### src/rtl/traffic_pkg.sv
// Shared encodings and default timing for the intersection sequencer.
package traffic_pkg;

   // Light bus encoding; code 3 is never driven.
   typedef enum logic [1:0] {
      RED    = 2'd0,
      YELLOW = 2'd1,
      GREEN  = 2'd2
   } light_t;

   // Scheduler state codes, also exported on the phase debug bus. Code 7 is unused.
   typedef enum logic [2:0] {
      HWY_GREEN    = 3'd0,
      HWY_YELLOW   = 3'd1,
      ALL_RED1     = 3'd2,
      CNTRY_GREEN  = 3'd3,
      CNTRY_YELLOW = 3'd4,
      ALL_RED2     = 3'd5,
      PED_WALK     = 3'd6
   } state_t;

   // Default phase durations in clock cycles.
   localparam int unsigned DEF_HWY_MIN_GREEN   = 8;
   localparam int unsigned DEF_YEL_TIME        = 3;
   localparam int unsigned DEF_ALLRED_TIME     = 2;
   localparam int unsigned DEF_CNTRY_MAX_GREEN = 6;
   localparam int unsigned DEF_WALK_TIME       = 5;
   localparam int unsigned DEF_CNT_W           = 4;

   typedef struct packed {
      light_t hwy;
      light_t cntry;
      logic   walk;
   } lights_t;

   // Light pattern shown in each state; anything unrecognised shows all red.
   function automatic lights_t state_lights(input state_t s);
      lights_t l;
      l.hwy   = RED;
      l.cntry = RED;
      l.walk  = 1'b0;
      case (s)
         HWY_GREEN:    l.hwy   = GREEN;
         HWY_YELLOW:   l.hwy   = YELLOW;
         CNTRY_GREEN:  l.cntry = GREEN;
         CNTRY_YELLOW: l.cntry = YELLOW;
         PED_WALK:     l.walk  = 1'b1;
         default:      ;
      endcase
      return l;
   endfunction

endpackage

### src/rtl/phase_timer.sv
// Per-phase cycle counter: sync clear on phase change, optional saturation at the
// terminal count, and a terminal flag that is true on the last cycle of a D-cycle phase.
module phase_timer #(
   parameter int unsigned CNT_W = 4
) (
   input  logic             clk,
   input  logic             clear,
   input  logic             sclr,
   input  logic             sat_en,
   input  logic [CNT_W-1:0] dur,
   output logic [CNT_W-1:0] count,
   output logic             term
);

   logic [CNT_W-1:0] count_q;

   assign count = count_q;
   assign term  = (count_q == (dur - 1'b1));

   // Count up each cycle; restart on phase change, hold at terminal when saturating.
   always_ff @(posedge clk or negedge clear) begin
      if (!clear) begin
         count_q <= '0;
      end else if (sclr) begin
         count_q <= '0;
      end else if (!(sat_en && term)) begin
         count_q <= count_q + 1'b1;
      end
   end

endmodule

### src/rtl/traffic_phase_scheduler.sv
// Intersection sequencer: highway/country lights with programmable phase lengths,
// all-red clearance between conflicting greens and a latched pedestrian walk request.
module traffic_phase_scheduler
   import traffic_pkg::*;
#(
   parameter int unsigned HWY_MIN_GREEN   = DEF_HWY_MIN_GREEN,
   parameter int unsigned YEL_TIME        = DEF_YEL_TIME,
   parameter int unsigned ALLRED_TIME     = DEF_ALLRED_TIME,
   parameter int unsigned CNTRY_MAX_GREEN = DEF_CNTRY_MAX_GREEN,
   parameter int unsigned WALK_TIME       = DEF_WALK_TIME,
   parameter int unsigned CNT_W           = DEF_CNT_W
) (
   input  logic       clk,
   input  logic       clear,
   input  logic       x,
   input  logic       ped_req,
   output logic       ped_ack,
   output logic       walk,
   output logic [1:0] hwy,
   output logic [1:0] cntry,
   output logic [2:0] phase
);

   state_t           state_q;
   state_t           state_d;
   logic             ped_pending;
   logic             ped_ack_q;
   logic             enter_walk;
   logic [CNT_W-1:0] dur;
   logic [CNT_W-1:0] count;
   logic             term;
   logic             sclr;
   logic             sat_en;
   lights_t          lights;

   // Duration of the current phase, fed to the timer's terminal compare.
   always_comb begin
      dur = CNT_W'(1);
      case (state_q)
         HWY_GREEN:    dur = CNT_W'(HWY_MIN_GREEN);
         HWY_YELLOW:   dur = CNT_W'(YEL_TIME);
         ALL_RED1:     dur = CNT_W'(ALLRED_TIME);
         CNTRY_GREEN:  dur = CNT_W'(CNTRY_MAX_GREEN);
         CNTRY_YELLOW: dur = CNT_W'(YEL_TIME);
         ALL_RED2:     dur = CNT_W'(ALLRED_TIME);
         PED_WALK:     dur = CNT_W'(WALK_TIME);
         default:      dur = CNT_W'(1);
      endcase
   end

   // Highway green may last indefinitely, so its timer parks at the minimum.
   assign sat_en = (state_q == HWY_GREEN);
   assign sclr   = (state_d != state_q);

   phase_timer #(
      .CNT_W (CNT_W)
   ) u_timer (
      .clk    (clk),
      .clear  (clear),
      .sclr   (sclr),
      .sat_en (sat_en),
      .dur    (dur),
      .count  (count),
      .term   (term)
   );

   // Next-state: country car outranks a waiting pedestrian at the first all-red.
   always_comb begin
      state_d = state_q;
      case (state_q)
         HWY_GREEN: begin
            if (term && (x || ped_pending)) state_d = HWY_YELLOW;
         end
         HWY_YELLOW: begin
            if (term) state_d = ALL_RED1;
         end
         ALL_RED1: begin
            if (term) begin
               if (x)                state_d = CNTRY_GREEN;
               else if (ped_pending) state_d = PED_WALK;
               else                  state_d = HWY_GREEN;
            end
         end
         CNTRY_GREEN: begin
            if (!x || term) state_d = CNTRY_YELLOW;
         end
         CNTRY_YELLOW: begin
            if (term) state_d = ALL_RED2;
         end
         ALL_RED2: begin
            if (term) state_d = ped_pending ? PED_WALK : HWY_GREEN;
         end
         PED_WALK: begin
            if (term) state_d = HWY_GREEN;
         end
         default: state_d = HWY_GREEN;
      endcase
   end

   assign enter_walk = (state_d == PED_WALK) && (state_q != PED_WALK);

   // State register; the unused code falls back to highway green via state_d.
   always_ff @(posedge clk or negedge clear) begin
      if (!clear) begin
         state_q <= HWY_GREEN;
      end else begin
         state_q <= state_d;
      end
   end

   // Pedestrian latch: serving the walk wins over a request arriving on the same edge.
   always_ff @(posedge clk or negedge clear) begin
      if (!clear) begin
         ped_pending <= 1'b0;
         ped_ack_q   <= 1'b0;
      end else begin
         ped_ack_q <= enter_walk;
         if (enter_walk) begin
            ped_pending <= 1'b0;
         end else if (ped_req && (state_q != PED_WALK)) begin
            ped_pending <= 1'b1;
         end
      end
   end

   // Moore decode of the light buses from the registered state.
   always_comb begin
      lights = state_lights(state_q);
      hwy    = lights.hwy;
      cntry  = lights.cntry;
      walk   = lights.walk;
      phase  = state_q;
   end

   assign ped_ack = ped_ack_q;

endmodule

### config.mk
export PLATFORM = asap7
export DESIGN_NAME = traffic_phase_scheduler
export DESIGN_NICKNAME = d
export VERILOG_FILES = /design/src/rtl/traffic_pkg.sv /design/src/rtl/phase_timer.sv /design/src/rtl/traffic_phase_scheduler.sv
export SDC_FILE = /design/constraint.sdc
export NUM_CORES = 1
export LEC_CHECK = 0
export BUFFER_PORTS_ARGS = -buffer_cell BUFx2_ASAP7_75t_R
export CAP_MARGIN = 40
export CELL_PAD_IN_SITES_DETAIL_PLACEMENT = 0
export CELL_PAD_IN_SITES_GLOBAL_PLACEMENT = 1
export CORE_AREA = 2 2 7.2 7.4
export CORNER = WC
export DETAILED_ROUTE_END_ITERATION = 7
export DIE_AREA = 0 0 9.2 9.4
export PLACE_DENSITY_LB_ADDON = 0.1
export SETUP_SLACK_MARGIN = 15.0
export SLEW_MARGIN = 40
export SYNTH_ARGS = -nofsm -noshare
export SYNTH_HDL_FRONTEND = slang
export SYNTH_SLANG_ARGS = --single-unit
### constraint.sdc
# times in ps, capacitances in fF
create_clock -name clk -period 605 [get_ports clk]
set_clock_uncertainty 10 [all_clocks]
set_input_delay 0 -clock clk [delete_from_list [all_inputs] [get_ports clk]]
set_output_delay 0 -clock clk [all_outputs]
set_load 1 [all_outputs]
Word-level counts from Yosys, hierarchy flattened
Cells that the tools add are included.

Bits in registers: 9. Input port bits: 4. Output and inout bits: 9.

Equal/unequal tests: 11. Reduce and logical (&&, ||, !) cells: 11. $add $sub $neg: 2. Muxes and demuxes: 18.

Operators by type and width (count): 2-to-1 mux 3 bit (9); one-hot mux 3 bit (7 select lines) (1); one-hot mux 4 bit (5 select lines) (1); == test 3 bit, second input constant (4); 2-to-1 mux 4 bit (2); one-hot mux 2 bit (2 select lines) (2); == test 3 x 2 -> 1 bit, second input constant (2); adder 4 x 1 -> 4 bit, second input constant (1); == test 4 bit (1); logical AND 1 bit (4); OR reduction 2 bit (2); subtractor 4 x 1 -> 4 bit, second input constant (1); == test 3 x 1 -> 1 bit, second input constant (1); zero test 3 bit (1); 2-to-1 mux 1 bit (3); inequality test 3 bit (1); inequality test 3 bit, second input constant (1); logical OR 1 bit (2); inequality test 2 bit, second input constant (1); nonzero test 2 bit (1); zero test 1 bit (1).

Longest topological paths before layout
Gate-level depths: netlist of run 1.

Depth after elaboration: 11. Depth in mapped cells: 9.

Hierarchy
Synthesis of run 1 repeated with hierarchy kept, for this count alone.

Cells, all modules: 92. Area, all modules: 11.737 sq um.

Modules (own cells, without submodules): traffic_phase_scheduler (area each 6.517 sq um, cells an instance 52, instances 1, seq. area each 1.895 sq um); phase_timer (area each 5.220 sq um, cells an instance 40, instances 1, seq. area each 1.516 sq um).

Least setup slack after synthesis of run 1
Ideal clock, no wire load.

Path kind: register to register. Start point: register state_q[1], in the netlist phase[1]. End point: register u_timer.count_q[2], in the netlist u_timer.count[2]. Arrival time: 429.3 ps. Required time: 562.6 ps. Period minus slack after synthesis: 471.7 ps. Path slack: 133.3 ps. Stages on the path, launching flop included: 9. Path buffers: 1. Setup time: 32.4 ps. Path through: DFFASRHQNx1 INVx2 AND2x2 OA211x2 OAI21x1 AO21x1 AO21x2 OA211x2 BUFx6f.

Longest elaborated chain between the ends: 10. Elaborated cells between the ends (all ways): 26. Those cells by class: add/sub (1); eq/ne (9); mux (10); reduce/logical (6).

Ends and longest elaborated chain: start, declared (line traffic_phase_scheduler.sv:24) `state_t state_q;`; start signal, assigned (line traffic_phase_scheduler.sv:107) `state_q <= state_d;`; == test 3 bit (tied with other cells) (line traffic_phase_scheduler.sv:39, traffic_phase_scheduler.sv:70); OR reduction 2 bit (no source line); one-hot mux 4 bit (5 select lines) (line traffic_phase_scheduler.sv:39) `case (state_q)`; subtractor 4 x 1 -> 4 bit (line phase_timer.sv:18) `assign term = (count_q == (dur - 1'b1));`; == test 4 bit (line phase_timer.sv:18); logical OR 1 bit or logical AND 1 bit (tied branches) (line traffic_phase_scheduler.sv:85, traffic_phase_scheduler.sv:72); 2-to-1 mux 3 bit (on tied branches) (line traffic_phase_scheduler.sv:85, traffic_phase_scheduler.sv:72); one-hot mux 3 bit (7 select lines) (line traffic_phase_scheduler.sv:70) `case (state_q)`; inequality test 3 bit (line traffic_phase_scheduler.sv:53) `assign sclr = (state_d != state_q);`; inequality test 2 bit (no source line) or 2-to-1 mux 4 bit (tied branches); end signal, assigned (line phase_timer.sv:27) `count_q <= count_q + 1'b1;`; end, declared (line phase_timer.sv:15) `logic [CNT_W-1:0] count_q;`.

Several ways; a longest one is shown, not always the timed one. A chain may end at the register's enable or synchronous reset.

Worst setup path in the final report of run 1
Start point: register state_q[0], in the netlist phase[0]. End point: register u_timer.count_q[2], in the netlist u_timer.count[2].

Same word-level chain as after synthesis.

==> results of run 1 <==
-- sequential cells by signal (all words and copies together), names as in the netlist --
signal and cells:
ped_ack 1, ped_pending 1, phase 3, u_timer.count 4
-- per-stage QoR --
stage | std cells | power [mW] | cell area (sq um)
floorplan | 93 | 0.1184 | 11.75
global placement | 139 | 0.1179 | 12.85
detailed placement | 139 | 0.1173 | 12.85
CTS | 148 | 0.1326 | 13.63
global route | 148 | 0.1380 | 13.63
finish | 148 | 0.1317 | 13.63
-- kinds of logic (layout without fill, tap and decap cells) --
logic type	after synthesis	in the layout	share of synthesized area, %
compound gates	30	30	29.41
simple gates	23	23	18.80
buf+inv	18	35	15.73
flops	9	9	29.92
xor+xnor	4	4	5.754
other cells	1	9	0.3836
-- final timing paths --
| check | endpoint | slack, ps | cells past startpoint |
|---|---|---|---|
| setup / recovery | u_timer.count[2] | 97 | 7 |
| hold / removal | phase[2] | 9 | 4 |
| setup reg to reg | u_timer.count[2] | 97 | 7 |
| hold reg to reg | ped_ack | 105 | 2 |
| max in group asynchronous | ped_pending | 542 | 5 |
| min in group asynchronous | u_timer.count[0] | 18 | 5 |
-- Yosys cell counts, types with 2 or more instances --
master       n  area share (%)
OA21x2       9             8.1
AO22x1       2             2.3
OAI21x1      2             2.0
AND3x1       8             6.1
OA211x2      5             5.1
BUFx6f       3             3.8
OR3x1        3             2.3
AO21x1       7             5.4
DFFASRHQNx1  9              30
AND2x2       6             4.6
XNOR2x2      2             2.8
AOI21x1      2             2.0
INVx1        7             2.7
BUFx5        2             2.0
-- final cells by class --
cell class | count | share of cell area (%)
Multi-Input combinational cell | 57 | 45.13
Sequential cell | 9 | 25.03
Timing Repair Buffer | 21 | 11.23
Tap cell | 38 | 8.128
Inverter | 10 | 4.492
Clock buffer | 4 | 3.102
Tie cell | 9 | 2.888
-- repair_timing --
| item | 4_1_cts | 5_1_grt |
|---|---|---|
| setup buffers | 0 | 0 |
| endpoints found under the hold margin | 10 | 0 |
| hold buffers | 5 | 0 |
-- critical path, cell delays in order, from the launching register on --
cell and delay (ps):
DFFASRHQNx1 134, BUFx2 72, AND3x1 35, OA211x2 51
OAI21x1 55, AO21x1 44, AO21x2 37, OA211x2 40
-- per-layer routing --
metal	vias to the layer above	wire length, um	global-route usage, %
M1	331	-	-
M2	468	88	7.293
M3	30	103	5.872
M4	13	13	1.148
M5	0	8	1.045
M6	0	0	0
M7	-	0	0
-- power groups by stage --
stage	sequential (mW)	clock, mW	combinational (mW)
finish	0.0335	0.0148	0.0834
global route	0.0341	0.0158	0.0881
CTS	0.0336	0.0149	0.0841
detailed placement	0.0340	0	0.0833
global placement	0.0340	0	0.0839
floorplan	0.0290	0	0.0894
==> impl_metrics.csv, run 1 <==
group,metric,value,unit
setup_path,worstReg2RegStart,"phase[0]",
synthesis,avgSynthCellArea,0.1341,sq um
pwr,pwr-share-comb,63.3,%
cts,clk_pin_slew,32,ps
finish,syn2layout_area_growth,19.56,%
synthesis,synthArstFlopShare,100.0,%
synthesis,synth_ff_type,"DFFASRHQNx1",
route,wl_per_cell,1.439,um
grt,grt_usage,3.157,%
hold_path,worstHoldStart,"x",
cts,clockBufferDepth,2,
floorplan,start_util,43.33,%
setup_path,cp-startpoint,"phase[0]",
sta,setup_viol,0,
sta,whs,9.179,ps
setup_path,start_kind,"register",
finish,finish.utilization,51.80,%
sta,min_period,507.7,ps
route,route.detailed.drc,0,
grt,grt_overflow,0,
route,drt.antenna.violating_nets,0,
pwr,seqPwrFrac,25.4,%
pwr,pwr-share-clk,11.3,%
floorplan,row_count,19,
cts,cts.sinks,9,
finish,final_common_cell,"BUFx2",
cts,clock_latency,58,ps
finish,fillers,157,
place,dpl_worst_slack,101.6,ps
synthesis,ys_seq_elements,9,
place,place.gp.congestion,0.4852,
sta,finalCritPeriodShare,83.92,%
route,vias,842,
cts,cts_tree,"done",
place,port_buffers,12,
setup_path,path_class,"reg2reg",
pwr,peakVddDrop,4.014,mV
floorplan,coreArea,26.32,sq um
cts,htree_levels,1,
route,drt_pass1_iterations,2,
synthesis,synth_seq_area_share,29.92,%
pwr,p_leak,138.2,nW
sta,relSlewSlack,47.95,%
synthesis,synthCells,85,
pwr,p_per_area,9659,nW/um^2
setup_path,cp.arrival,529,ps
pwr,p_int,0.07880,mW
route,first_iter_violations,34,
finish,num-nets-final,115,
sta,hold_viol,0,
cts,post_cts_resized,0,
sta,slew_violations,0,
finish,drive_above_1_share,50.00,%
sta,worstMarginPinSlew,166.6,ps
sta,max_freq,1.970,GHz
finish,n_antenna_cell,0,
synthesis,synth.distinct_cells,32,
grt,grt_max_degree,13,
sta,fin_tns_setup,0,ps
status,status,"completed",
finish,final_cell_mix,"BUFx2, OA21x2, DFFASRHQNx1, TIEHIx1, AND3x1",
cts,cts_buffers,3,
finish,regArea,3.412,sq um
route,routed_wl,213,um
synthesis,syn_area,11.40,sq um
place,dp_hpwl,166.7,um
grt,grt_pass1_vias,751,
pwr,p_sw,0.05273,mW
run,maxCapViolCount,0,
hold_path,hold_path.class,"in2reg",
finish,multi_input_area,6.153,sq um
floorplan,die-width,9.200,um
synthesis,yosys_warnings,1,
floorplan,fp.dieH,9.400,um
route,vias_per_cell,5.689,
floorplan,pin_count,13,
sta,setup_slack,97.29,ps
grt,grt_pass1_wl,361,um
cts,root_buffer,"BUFx2",
setup_path,cp-end-kind,"register",
pwr,p_sw_share,40.05,%
setup_path,required,626,ps
floorplan,dieArea,86.48,sq um
setup_path,crit_fanout,12,
sta,rsz0062_at_grt,"false",
Power figures use the tool's default switching activity.
==> inputs of run 2 (changes only) <==
--- a/config.mk
+++ b/config.mk
@@ -9,10 +9,10 @@
 export CAP_MARGIN = 40
 export CELL_PAD_IN_SITES_DETAIL_PLACEMENT = 0
 export CELL_PAD_IN_SITES_GLOBAL_PLACEMENT = 1
-export CORE_AREA = 2 2 7.2 7.4
+export CORE_AREA = 2 2 7.5 7.7
 export CORNER = WC
 export DETAILED_ROUTE_END_ITERATION = 7
-export DIE_AREA = 0 0 9.2 9.4
+export DIE_AREA = 0 0 9.5 9.7
 export PLACE_DENSITY_LB_ADDON = 0.1
 export SETUP_SLACK_MARGIN = 15.0
 export SLEW_MARGIN = 40
==> constraint.sdc (replaced) <==
# times in ps, capacitances in fF
create_clock -name clk -period 460 [get_ports clk]
set_clock_uncertainty 10 [all_clocks]
set_input_delay 0 -clock clk [delete_from_list [all_inputs] [get_ports clk]]
set_output_delay 0 -clock clk [all_outputs]
set_load 1 [all_outputs]
==> run 2 against run 1 <==
Register-to-register slack worse by 92 ps; first-iteration DRC count down 26%; die area up 6.6%; hold slack better by 0.61 ps; critical path depth up 1; wire length up 15%; highest routed layer unchanged.
==> impl_metrics.csv, run 2 (synthesized netlist as in run 1, its figures left out) <==
group,metric,value,unit
route,drt_pass1_iterations,2,
route,vias_per_cell,5.601,
sta,rsz0062_at_grt,"true",
sta,min_period,454.9,ps
route,wl_m4,19,um
status,status,"completed",
sta,relSlewSlack,73.48,%
sta,worstMarginPinSlew,84.87,ps
setup_path,start_kind,"register",
place,dp_cells,147,
route,drt.antenna.violating_nets,0,
setup_path,path_class,"reg2reg",
pwr,p_leak,160.0,nW
route,first_iter_violations,25,
place,dp_hpwl,177.2,um
finish,final_area,14.92,sq um
grt,grt_pass1_wl,389,um
finish,largest_reg_flops,4,
route,route.detailed.drc,0,
setup_path,cp-end-kind,"register",
pwr,p_sw_share,39.46,%
place,post_dp_cell_area,13.49,sq um
cts,clk_pin_slew,32,ps
place,place.gp.congestion,0.4931,
cts,htree_levels,1,
floorplan,row_count,20,
finish,multi_input_area,6.284,sq um
pwr,peakVddDrop,6.172,mV
route,dr_wl_m3,122,um
place,port_buffers,12,
sta,slew_violations,0,
route,wl_per_cell,1.503,um
grt,grt_overflow,0,
finish,final_cell_mix,"BUFx2, OA21x2, DFFASRHQNx1, TIEHIx1, AND3x1",
cts,root_buffer,"BUFx2",
cts,cts_buffers,3,
finish,n_antenna_cell,0,
finish,final_common_cell,"BUFx2",
cts,cts_tree,"done",
sta,setup_viol,0,
place,dpl_worst_slack,-12.64,ps
run,maxCapViolCount,0,
finish,drive_above_1_share,55.28,%
pwr,finalPower,0.1935,mW
floorplan,pin_count,13,
pwr,pwr-share-comb,71.7,%
sta,finalCritPeriodShare,98.90,%
finish,fillers,194,
grt,grt_usage,3.253,%
pwr,p_int,0.1169,mW
cts,clockBufferDepth,2,
grt,grt_pass1_vias,794,
floorplan,start_util,39.10,%
finish,finish.utilization,51.15,%
sta,hold_viol,0,
setup_path,cp.arrival,476,ps
floorplan,dieArea,92.15,sq um
cts,clock_latency,59,ps
grt,grt_max_degree,12,
sta,setup_slack,5.053,ps
sta,whs,9.791,ps
floorplan,fp.dieH,9.700,um
finish,regArea,3.412,sq um
route,routed_wl,245,um
pwr,p_per_area,12970,nW/um^2
finish,syn2layout_area_growth,30.81,%
hold_path,hold_path.class,"in2reg",
sta,fin_tns_setup,0,ps
sta,max_freq,2.198,GHz
pwr,p_sw,0.07635,mW
floorplan,die-width,9.500,um
pwr,seqPwrFrac,18.3,%
setup_path,crit_fanout,6,
finish,num-nets-final,128,
route,vias,913,
finish,stdcell_count,163,
setup_path,required,481,ps
route,wl_m2,95,um
pwr,pwr-share-clk,9.9,%
floorplan,coreArea,29.16,sq um
cts,cts.sinks,9,
[run 2: cell type report]
class | instances | share of cell area (%)
Clock buffer | 4 | 2.835
Inverter | 10 | 4.106
Multi-Input combinational cell | 58 | 42.13
Sequential cell | 9 | 22.87
Tap cell | 40 | 7.820
Tie cell | 9 | 2.639
Timing Repair Buffer | 33 | 17.60
[run 2: routing by layer]
layer	up-vias	global-route usage, %	part of all wire, %
M1	359	-	-
M2	491	7.406	39
M3	52	5.913	50
M4	11	1.021	7.8
M5	0	1.591	3.3
M6	0	0	0
M7	-	0	0
[run 2: critical path, cell delays in order, from the launching register on]
cell,delay (ps)
DFFASRHQNx1,95
BUFx6f,39
XNOR2x1,35
AND2x2,33
OA211x2,59
OA21x2,39
AO21x2,46
XNOR2x2,45
AND2x2,28
[run 2: what timing repair did]
action,in CTS,in global routing
gates cloned,0,1
setup buffers,2,4
endpoints found under the setup margin,6,8
hold endpoints to repair,10,0
gates resized for setup,1,0
hold buffers,5,0
pin swaps,2,5
[run 2: path summary, 6_finish.rpt]
path	from	to	slack, ps	cells after the start
setup reg to reg	phase[1]	u_timer.count[1]	5	8
setup / recovery	phase[1]	u_timer.count[1]	5	8
max in group asynchronous	clear	phase[2]	394	5
hold / removal	ped_req	ped_pending	10	4
min in group asynchronous	clear	u_timer.count[2]	18	5
hold reg to reg	ped_pending	ped_ack	107	2
[run 2: power by group through the flow]
stage	logic, mW	clock network, mW	registers, mW
floorplan	0.117	0	0.0378
global placement	0.126	0	0.0377
detailed placement	0.125	0	0.0379
CTS	0.129	0.0195	0.0374
global route	0.146	0.0203	0.0359
finish	0.139	0.0192	0.0354
